[src/rtl/captura_pkg.sv]
// captura_pkg: shared FSM states, active-low 7-segment codes (bit6=g..bit0=a) and default parameters.
package captura_pkg;
  typedef enum logic [1:0] {ESPERA, FILTRA, FIXO} estado_t;
  localparam int ESTAVEL_PAD = 2;
  localparam int TIMEOUT_PAD = 1024;
  localparam logic [6:0] SEG_0     = 7'b1000000;
  localparam logic [6:0] SEG_1     = 7'b1111001;
  localparam logic [6:0] SEG_2     = 7'b0100100;
  localparam logic [6:0] SEG_3     = 7'b0110000;
  localparam logic [6:0] SEG_4     = 7'b0011001;
  localparam logic [6:0] SEG_5     = 7'b0010010;
  localparam logic [6:0] SEG_6     = 7'b0000010;
  localparam logic [6:0] SEG_7     = 7'b1111000;
  localparam logic [6:0] SEG_8     = 7'b0000000;
  localparam logic [6:0] SEG_9     = 7'b0010000;
  localparam logic [6:0] SEG_A     = 7'b0001000;
  localparam logic [6:0] SEG_B     = 7'b0000011;
  localparam logic [6:0] SEG_C     = 7'b1000110;
  localparam logic [6:0] SEG_D     = 7'b0100001;
  localparam logic [6:0] SEG_E     = 7'b0000110;
  localparam logic [6:0] SEG_F     = 7'b0001110;
  localparam logic [6:0] SEG_BLANK = 7'h7F;
endpackage

[src/rtl/decod7seg.sv]
// decod7seg: active-low 7-segment pattern to nibble with valid/blank flags.
// Define CAPTURA_HEX_EN to also accept the A-F glyphs.
module decod7seg
  import captura_pkg::*;
(
  input  logic [6:0] seg,
  output logic [3:0] nib,
  output logic       valido,
  output logic       apagado
);
  always_comb begin
    nib = 4'h0;
    valido = 1'b1;
    apagado = seg == SEG_BLANK;
    case (seg)
      SEG_0: nib = 4'h0;
      SEG_1: nib = 4'h1;
      SEG_2: nib = 4'h2;
      SEG_3: nib = 4'h3;
      SEG_4: nib = 4'h4;
      SEG_5: nib = 4'h5;
      SEG_6: nib = 4'h6;
      SEG_7: nib = 4'h7;
      SEG_8: nib = 4'h8;
      SEG_9: nib = 4'h9;
`ifdef CAPTURA_HEX_EN
      SEG_A: nib = 4'hA;
      SEG_B: nib = 4'hB;
      SEG_C: nib = 4'hC;
      SEG_D: nib = 4'hD;
      SEG_E: nib = 4'hE;
      SEG_F: nib = 4'hF;
`else
`endif
      default: valido = 1'b0;
    endcase
  end
endmodule

[src/rtl/captura_varredura.sv]
// captura_varredura: debounces a multiplexed 4-digit 7-segment scan into per-digit values,
// with frame pulse and stall watchdog. Hex glyphs decode only with CAPTURA_HEX_EN defined.
module captura_varredura
  import captura_pkg::*;
#(
  parameter int ESTAVEL = ESTAVEL_PAD,
  parameter int TIMEOUT = TIMEOUT_PAD
) (
  input  logic        clock,
  input  logic        reset,
  input  logic [3:0]  digito,
  input  logic [6:0]  segmentos,
  output logic [15:0] valores,
  output logic [3:0]  validos,
  output logic [3:0]  apagado,
  output logic [3:0]  invalido,
  output logic        quadro,
  output logic        travado
);
  estado_t estado_q, estado_d;
  logic [3:0] dig_q, prv_dig_q, cnt_q, cnt_d, cnt_inc, mask_q, mask_d;
  logic [6:0] seg_q, prv_seg_q;
  logic [15:0] valores_q, valores_d, wd_q, wd_d;
  logic [3:0] validos_q, validos_d, apagado_q, apagado_d, invalido_q, invalido_d;
  logic [3:0] nib;
  logic [1:0] idx;
  logic legal, same, commit, dec_valido, dec_apagado;
  decod7seg u_dec (.seg(seg_q), .nib(nib), .valido(dec_valido), .apagado(dec_apagado));
  always_comb begin
    legal = (dig_q != 4'd0) && ((dig_q & (dig_q - 4'd1)) == 4'd0);
    same = dig_q == prv_dig_q && seg_q == prv_seg_q;
    cnt_inc = (estado_q == ESPERA || !same) ? 4'd1 : cnt_q + 4'd1;
    commit = legal && !(estado_q == FIXO && same) && cnt_inc == 4'(ESTAVEL);
    estado_d = !legal ? ESPERA : (commit || (estado_q == FIXO && same)) ? FIXO : FILTRA;
    cnt_d = legal ? cnt_inc : 4'd0;
    idx = {dig_q[3] | dig_q[2], dig_q[3] | dig_q[1]};
    valores_d = valores_q;
    validos_d = validos_q;
    apagado_d = apagado_q;
    invalido_d = invalido_q;
    if (commit) begin
      if (dec_valido) valores_d[{idx, 2'b00} +: 4] = nib;
      validos_d[idx] = dec_valido;
      apagado_d[idx] = dec_apagado;
      invalido_d[idx] = !dec_valido && !dec_apagado;
    end
    // a full mask clears in the pulse cycle, but a commit landing then still counts
    mask_d = (mask_q == 4'hF ? 4'd0 : mask_q) | (commit ? dig_q : 4'd0);
    wd_d = commit ? 16'd0 : (wd_q == 16'(TIMEOUT)) ? wd_q : wd_q + 16'd1;
  end
  always_ff @(posedge clock or posedge reset) begin
    if (reset) begin
      estado_q <= ESPERA;
      dig_q <= '0;
      seg_q <= '0;
      prv_dig_q <= '0;
      prv_seg_q <= '0;
      cnt_q <= '0;
      mask_q <= '0;
      wd_q <= '0;
      valores_q <= '0;
      validos_q <= '0;
      apagado_q <= '0;
      invalido_q <= '0;
    end else begin
      estado_q <= estado_d;
      dig_q <= digito;
      seg_q <= segmentos;
      prv_dig_q <= dig_q;
      prv_seg_q <= seg_q;
      cnt_q <= cnt_d;
      mask_q <= mask_d;
      wd_q <= wd_d;
      valores_q <= valores_d;
      validos_q <= validos_d;
      apagado_q <= apagado_d;
      invalido_q <= invalido_d;
    end
  end
  assign valores = valores_q;
  assign validos = validos_q;
  assign apagado = apagado_q;
  assign invalido = invalido_q;
  assign quadro = mask_q == 4'hF;
  assign travado = wd_q == 16'(TIMEOUT);
endmodule
[config.mk]
export PLATFORM = ihp-sg13g2
export DESIGN_NAME = captura_varredura
export DESIGN_NICKNAME = d
export VERILOG_FILES = /design/src/rtl/captura_pkg.sv /design/src/rtl/decod7seg.sv /design/src/rtl/captura_varredura.sv
export SDC_FILE = /design/constraint.sdc
export NUM_CORES = 1
export LEC_CHECK = 0
export BUFFER_PORTS_ARGS = -buffer_cell sg13g2_buf_2
export CORE_UTILIZATION = 35
export DETAILED_ROUTE_END_ITERATION = 12
export PLACE_DENSITY_LB_ADDON = 0.15
export SLEW_MARGIN = 10
export SYNTH_ARGS = -nofsm -noshare
export SYNTH_HDL_FRONTEND = slang
export SYNTH_HIERARCHICAL = 1
export SYNTH_SLANG_ARGS = --single-unit
[constraint.sdc]
create_clock -name clock -period 2.1 [get_ports clock]
set_input_delay 0.42 -clock clock [delete_from_list [all_inputs] [get_ports clock]]
set_output_delay 0.42 -clock clock [all_outputs]
set_load 0.02 [all_outputs]
# Yosys cells after proc, flatten, opt, wreduce, memory -nomap -nowiden
# Index checks and enable logic that the tools add are counted.
# totals
ff_bits,76
out_inout_bits,30
elab_cells,76
# classes
add_sub_neg,4
n_lt_le_gt_ge,2
eq_ne,17
shift,2
mux,16
bitwise_logic,4
reduce_logical,19
# op_table
op,count
4-bit one-hot mux with 9 select lines,1
16-bit 2-to-1 mux,2
"7-bit equality test, second input constant",4
"7-bit by 5-bit equality test with 1-bit output, second input constant",3
"16-bit by 1-bit adder with 16-bit output, second input constant",1
16-bit bitwise mux,1
"16-bit by 11-bit equality test with 1-bit output, second input constant",1
4-bit 2-to-1 mux,4
"4-bit by 6-bit variable shift with 16-bit output, first input constant",1
4-bit by 6-bit variable part select with 16-bit output,1
"7-bit by 6-bit equality test with 1-bit output, second input constant",2
4-bit bitwise mux,3
10-bit OR reduction,1
"7-bit by 2-bit equality test with 1-bit output, second input constant",1
7-bit equality test,1
1-bit logical AND,7
7-bit logical NOT,1
4-bit negation with 6-bit output,1
"4-bit by 1-bit adder with 4-bit output, second input constant",1
4-bit bitwise AND,1
"4-bit by 2-bit equality test with 1-bit output, second input constant",1
4-bit equality test,1
"4-bit equality test, second input constant",1
1-bit logical NOT,4
15 further kinds,19

# Longest topological paths before layout
# Gate-level depths: netlist of run 1.
# depth
depth_word,10
depth_mapped,10

# Hierarchy
# The synthesis of run 1 kept the hierarchy.
# by_module_without_submodules
mod,instances,cells_per_inst,area_each_um2,seq_area_each_um2
captura_varredura,1,243,5709.9,3723.1
decod7seg,1,36,370.1,0.0

# Worst setup path after synthesis of run 1
# Ideal clock, no wire load.
# synth_path
path_type,reg2reg
startpoint,register seg_q[3]
endpoint,"register valores_q[10], in the netlist valores[10]"
setup_ps,122
arrival_time_ps,1434
path_slack_ps,544
stages_incl_launch_ff,9
n_path_buf,1
synth_period_minus_slack_ps,1556
path_cell_list,dfrbpq_1 nor2b_2 nand4_1 a221oi_1 or3_1 buf_1 nand4_1 nor3_1 mux2_1
# synth_rtl
item,line_no,source
start: declaration,captura_varredura.sv:22,"logic [6:0] seg_q, prv_seg_q;"
start signal: assignment,captura_varredura.sv:68,seg_q <= segmentos;
7-bit equality test (tied with other cells),decod7seg.sv:15,case (seg)
10-bit OR reduction (no line) (*),n/a,
1-bit 2-to-1 mux (*),decod7seg.sv:15,
via dec_valido,captura_varredura.sv:27,"logic legal, same, commit, dec_valido, dec_apagado;"
2-bit AND reduction (no line) (*),n/a,
end signal: assignment,captura_varredura.sv:74,valores_q <= valores_d;
end: declaration,captura_varredura.sv:23,"logic [15:0] valores_q, valores_d, wd_q, wd_d;"
# The timed path passes the listed nets; every way through them passes the cells marked *.
# A chain may end at the register's enable or synchronous reset.

# Worst setup path after layout of run 1
# layout_path
startpoint,register seg_q[5]
endpoint,"register valores_q[12], in the netlist valores[12]"
# Same word-level chain as after synthesis.

==> qor.yml, run 1 <==
setup.worst_path.end_class: "flip-flop"
leakagePower_uw: 0.658
cts.sinks: 76
ir_worst_vdd_mv: 3.93
wl_metal4_um: 0
antenna_found_initial: 0
final_util_pct: 41.1
seq_area_frac_synth_pct: 61.2
yosys_warnings: 4
fin_crit_ps: 1770
grt_pass1_wl_um: 15700
firstDrtPassIters: 4
start_kind: "flip-flop"
powerDensity_mw_per_mm2: 436
place_worst_setup_slack_ps: 319
cts_setup_buffers: 0
cp.arrival_ps: 1980
grt-ovfl-total: 0
fp.dieH_um: 167
htreeDepth: 4
die_area_sq_mm: 0.0278
start_util_pct: 36.0
cts_hold_buf: 0
synth_top_area_share_pct: 61.2
cp_max_fo: 6
synthToLayoutAreaGrowth_pct: 14.3
fillCellCount: 1019
synth_area_sq_mm: 0.00608
yosysTopAreaCell: "dfrbpq_1"
gp_congestion: 0.483
whs_ps: 173
relSlewSlack_pct: 82.2
synth_nets: 292
syn_inst: 279
wl_metal2_um: 4590
cts-resized-gates: 0
cts_tree: "built"
worst-setup-path-type: "reg2reg"
n_antenna_cell: 0
clkTransAtPathRegs_ps: 30
routed_wl_um: 9510
violations: "max-fanout violations"
slew_viol_final: 0
synth_area_per_cell_sq_um: 21.8
max_clock_freq_mhz: 566
tightest_slew_ps: 446
finalInstanceArea_sq_mm: 0.00695
final_antenna_net_count: 0
num_tap_cells: 0
crit_required_ps: 2310
synth_area_leaders: "dfrbpq_1 (61%), mux2_1 (8.4%), xnor2_1 (4.3%), nor2_1 (3.2%), nand4_1 (3.0%)"
vias: 2196
setup_viol: 0
fp.coreArea_sq_mm: 0.0169
fin_crit_sh_pct: 84.2
nNetsFinal: 369
rsz0062_at_grt: "no"
die_w_um: 167
wire_per_inst_um: 26.6
hold_viol: 0
io_pins: 43
top_layer_used: "Metal3"
placement.io_buffers: 42
grt_max_degree: 17
status: "complete, but fails checks"
rows: 34
dp_hpwl_um: 7250
synth_seq_cells: 76
maxCapViolCount: 0
wl_metal3_um: 4930
clkLatencyLatePin_ps: 330
finClkSkew_ps: 7.70
drive_gt1_share_pct: 18.2
clockRootBuffer: "buf_4"
placed_cell_area_sq_mm: 0.00654
drc_errors: 0
tns_ps: 0
cts_buffer_depth: 2
drt_iter0_drc: 77
fanout_violations: 1
worst_slack_ps: 333
drt-vias-per-instance: 6.13
grt_pass1_vias: 2426
track_usage_pct: 5.05
hp-class: "in2reg"
numCtsBuffers: 17
ys_types: 31
==> area by class of cell <==
class | instances | area (sq um) | share of cell area (%)
Clock buffer | 17 | 392 | 5.64
Clock inverter | 4 | 21.8 | 0.313
Inverter | 9 | 49.0 | 0.705
Multi-Input combinational cell | 186 | 2200 | 31.7
Sequential cell | 76 | 3720 | 53.6
Timing Repair Buffer | 66 | 559 | 8.04
==> final timing paths <==
check / endpoint / from / slack (ps) / cells after the start
max in group asynchronous: cnt_q[0] / reset / 1230 / 4
worst max-delay path: valores[12] / seg_q[5] / 330 / 10
min in group asynchronous: wd_q[2] / reset / 400 / 2
worst min-delay path: seg_q[0] / segmentos[0] / 170 / 1
worst min register to register: prv_dig_q[2] / dig_q[2] / 230 / 0
worst max register to register: valores[12] / seg_q[5] / 330 / 10
==> worst max-delay path, stage by stage (launching register included) <==
cell	delay, ps
dfrbpq_1	220
buf_1	140
buf_1	130
nand2b_1	60
a21o_1	110
a21oi_1	90
or3_1	140
buf_1	140
nand3_1	90
nor3_1	290
mux2_1	230
==> cell families (layout without fill, tap and decap cells) <==
group / after synthesis / count (layout) / synth area share [%]
flip-flops: 76 / 76 / 61.2
multiplexers: 28 / 28 / 8.36
XOR/XNOR: 30 / 30 / 7.16
buffers and inverters: 17 / 96 / 2.51
AND/OR/NAND/NOR: 113 / 113 / 18.1
AO/OA/AOI/OAI: 15 / 15 / 2.63
==> synthesized netlist by cell type <==
cell type / n
nand3b_1: 2
a21oi_1: 5
buf_2: 3
and2_1: 4
or3_1: 2
a221oi_1: 1
xor2_1: 12
nand3_1: 12
nor2b_2: 1
nand4_1: 17
dfrbpq_1: 76
inv_1: 9
or2_1: 3
buf_4: 1
mux2_1: 28
and3_1: 1
o21ai_1: 4
nor4_1: 7
nor4_2: 2
nor2_1: 27
buf_8: 2
xnor2_1: 18
nor2b_1: 2
nand2b_1: 7
nand2_1: 9
buf_1: 2
and4_1: 5
a21o_1: 5
nor3_1: 8
or4_2: 1
or4_1: 3
==> flip-flops by register name (all words and copies together) (netlist names) <==
signal / count
valores: 16
validos: 4
mask_q: 4
invalido: 4
prv_seg_q: 7
estado_q: 2
dig_q: 4
prv_dig_q: 4
seg_q: 7
wd_q: 16
apagado: 4
cnt_q: 4
==> cell usage in the layout, fill, tap and decap left out <==
cell type / synthesis / routed
buf_4: 1 / 1
or4_2: 1 / 1
a21o_1: 5 / 5
nor2b_1: 2 / 2
nor2_1: 27 / 27
nor3_1: 8 / 8
nor4_1: 7 / 7
inv_1: 9 / 13
a221oi_1: 1 / 1
xor2_1: 12 / 12
dfrbpq_1: 76 / 76
nand3b_1: 2 / 2
buf_2: 3 / 44
nand2b_1: 7 / 7
nand3_1: 12 / 12
nand4_1: 17 / 17
nand2_1: 9 / 9
a21oi_1: 5 / 5
buf_8: 2 / 16
and2_1: 4 / 4
xnor2_1: 18 / 18
buf_1: 2 / 22
and4_1: 5 / 5
or2_1: 3 / 3
or3_1: 2 / 2
and3_1: 1 / 1
nor4_2: 2 / 2
or4_1: 3 / 3
mux2_1: 28 / 28
o21ai_1: 4 / 4
nor2b_2: 1 / 1
==> where the power goes <==
| group | switching, uW | internal, uW | total (uW) |
|---|---|---|---|
| logic | 54.4 | 36.0 | 90.4 |
| registers | 19.7 | 1970 | 1990 |
| clock network | 373 | 579 | 952 |
==> per-stage QoR <==
| stage | total power (uW) | std cells |
|---|---|---|
| after detailed placement | 2100 | 337 |
| after global routing | 3140 | 358 |
| after global placement | 2100 | 337 |
| final | 3030 | 358 |
| after floorplan | 2070 | 279 |
| after CTS | 3060 | 358 |
==> routing by layer <==
layer   vias up  GRT usage (%)
Metal2      996           11.2
Metal3        0           9.17
Metal4        0              0
Metal1     1200              -
Metal5        -              0
Power figures use the tool's default switching activity.
==> inputs of run 2 (changes only) <==
==> constraint.sdc (replaced) <==
create_clock -name clock -period 1.55 [get_ports clock]
set_input_delay 0.31 -clock clock [delete_from_list [all_inputs] [get_ports clock]]
set_output_delay 0.31 -clock clock [all_outputs]
set_load 0.02 [all_outputs]
==> run 2 against run 1 <==
The run still ends with max-fanout violations unresolved. Largest power group unchanged. Final area up 2.9%. Core utilization rose by 1.2 points. Combinational power grew 46%.
==> qor.yml, run 2 (synthesized netlist as in run 1, its figures left out) <==
min_to: "seg_q[5]"
fin_crit_sh_pct: 94.2  # +10 points
grt-ovfl-total: 0  # unchanged
dp_hpwl_um: 7600  # +4.9%
hp-start: "segmentos[5]"
drt-vias-per-instance: 6.17  # +0.60%
maxCapViolCount: 0  # unchanged
grt_pass1_wl_um: 16300  # +4.2%
fillCellCount: 1012  # -0.69%
reg2reg_from: "seg_q[3]"
htreeDepth: 4  # unchanged
rows: 34  # unchanged
r2r_end: "valores[2]"
wl_metal2_um: 5140  # +12%
worst-setup-path-type: "reg2reg"
crit_required_ps: 1760  # -550 ps
grt_use_metal4_pct: 0.0491  # +0.049 points
num_tap_cells: 0  # unchanged
layout_common_cells: "dfrbpq_1 (71), buf_2 (49), buf_1 (30)"
die_area_sq_mm: 0.0278  # unchanged
status: "complete, but fails checks"
whs_ps: 62.3  # -111 ps
tightest_slew_ps: 302  # -144 ps
finalInstanceArea_sq_mm: 0.00715  # +2.9%
fp.coreArea_sq_mm: 0.0169  # unchanged
io_pins: 43  # unchanged
powerDensity_mw_per_mm2: 578  # +32%
violations: "max-fanout violations"
top_usage_layer: "Metal2"
n_antenna_cell: 0  # unchanged
hp-class: "in2reg"
final_antenna_net_count: 0  # unchanged
max_clock_freq_mhz: 685  # +21%
use_metal3_pct: 9.17  # unchanged
gp_congestion: 0.493  # +2.0%
slew_viol_final: 0  # unchanged
track_usage_pct: 5.23  # +0.18 points
multi_input_area_sq_mm: 0.00224  # +1.6%
grt_util_metal2_pct: 12.0  # +0.77 points
setup_viol: 0  # unchanged
placement.io_buffers: 42  # unchanged
fanout_violations: 1  # unchanged
synthToLayoutAreaGrowth_pct: 17.6
final_cells: 374  # +4.5%
hold_viol: 0  # unchanged
grt_max_degree: 17  # unchanged
fp.dieH_um: 167  # unchanged
cts.sinks: 76  # unchanged
wire_per_inst_um: 27.3  # +2.7%
drc_errors: 0  # unchanged
grt_pass1_vias: 2514  # +3.6%
start_kind: "flip-flop"
wl_metal3_um: 5030  # +2.0%
whs_path_depth: 1  # unchanged
cts_buffer_depth: 2  # unchanged
fin_crit_ps: 1460  # -307 ps
clkLatencyLatePin_ps: 330  # about the same
die_w_um: 167  # unchanged
cts_tree: "built"
start_util_pct: 36.0  # unchanged
placed_cell_area_sq_mm: 0.00664  # +1.6%
setup.worst_path.end_class: "flip-flop"
final_util_pct: 42.3  # +1.2 points
power_uw: 4130  # +36%
layout_commonest_cell: "dfrbpq_1"
cp.arrival_ps: 1680  # -300 ps
rr_worst_depth: 8  # -2
clkTransAtPathRegs_ps: 30  # about the same
finClkSkew_ps: 5.15  # -2.55 ps
routed_wl_um: 10200  # +7.3%
leakagePower_uw: 0.649  # -1.5%
r2r_setup_slack_ps: 90  # -240 ps
wl_metal4_um: 34  # +34 um
antenna_found_initial: 0  # unchanged
dp.cells: 348  # +3.3%
cp_max_fo: 5  # -1
numCtsBuffers: 17  # unchanged
clockRootBuffer: "buf_4"
ir_worst_vdd_mv: 7.30  # +86%
drive_gt1_share_pct: 22.7  # +4.6 points
drt_iter0_drc: 92  # +19%
vias: 2308  # +5.1%
firstDrtPassIters: 4  # unchanged
ff_latch_area_sq_mm: 0.00373  # +0.24%
nNetsFinal: 385  # +4.3%
relSlewSlack_pct: 88.0  # +5.8 points
[run 2: cell types whose count changed in the layout (fill, tap and decap cells not counted), sizes merged]
cell  before  now
buf       83   99
[run 2: worst max-delay path: stages (launching register included)]
cell and delay [ps]:
dfrbpq_2 200, nor2b_2 150, nand4_1 110, a221oi_1 170, or3_1 160, nand3b_1 100, or4_1 220, buf_4 100
mux2_1 130
[run 2: layout make-up]
class | instances | area share (%)
clock buffers | 17 | 5.48
clock inverters | 4 | 0.304
inverters | 9 | 0.710
multi-input cells | 186 | 31.3
flip-flops and latches | 76 | 52.2
repair buffers | 82 | 9.99
[run 2: what timing repair did]
item / CTS / global route
gates resized for setup: 0 / 12
setup endpoints to repair: 0 / 43
hold buffers: 0 / 0
setup buffers: 0 / 5
[run 2: metrics by stage]
stage	TNS, ps	setup WS [ps]
detailed placement	0	16.3
finish	0	89.7
CTS	0	3.90
floorplan	0	16.1
global placement	0	68.0
global route	-9.47	-9.47
[run 2: worst max-delay path by stage]
stage / start / end / slack (ps)
after global routing: seg_q[2] / apagado[2] / -9
after detailed placement: seg_q[4] / valores[11] / 20
after floorplan: seg_q[3] / valores[14] / 20
final: seg_q[3] / valores[2] / 90
after global placement: seg_q[3] / valores[2] / 70
after CTS: seg_q[6] / apagado[2] / 4
[run 2: where the power goes]
group          internal (uW)  switching (uW)
Sequential              2670            27.9
Combinational           53.6            78.2
Clock                    785             516
[run 2: layer usage]
metal	part of all wire (%)	vias up
Metal5	0	-
Metal4	0.33	0
Metal3	49	10
Metal2	50	1068
Metal1	-	1230
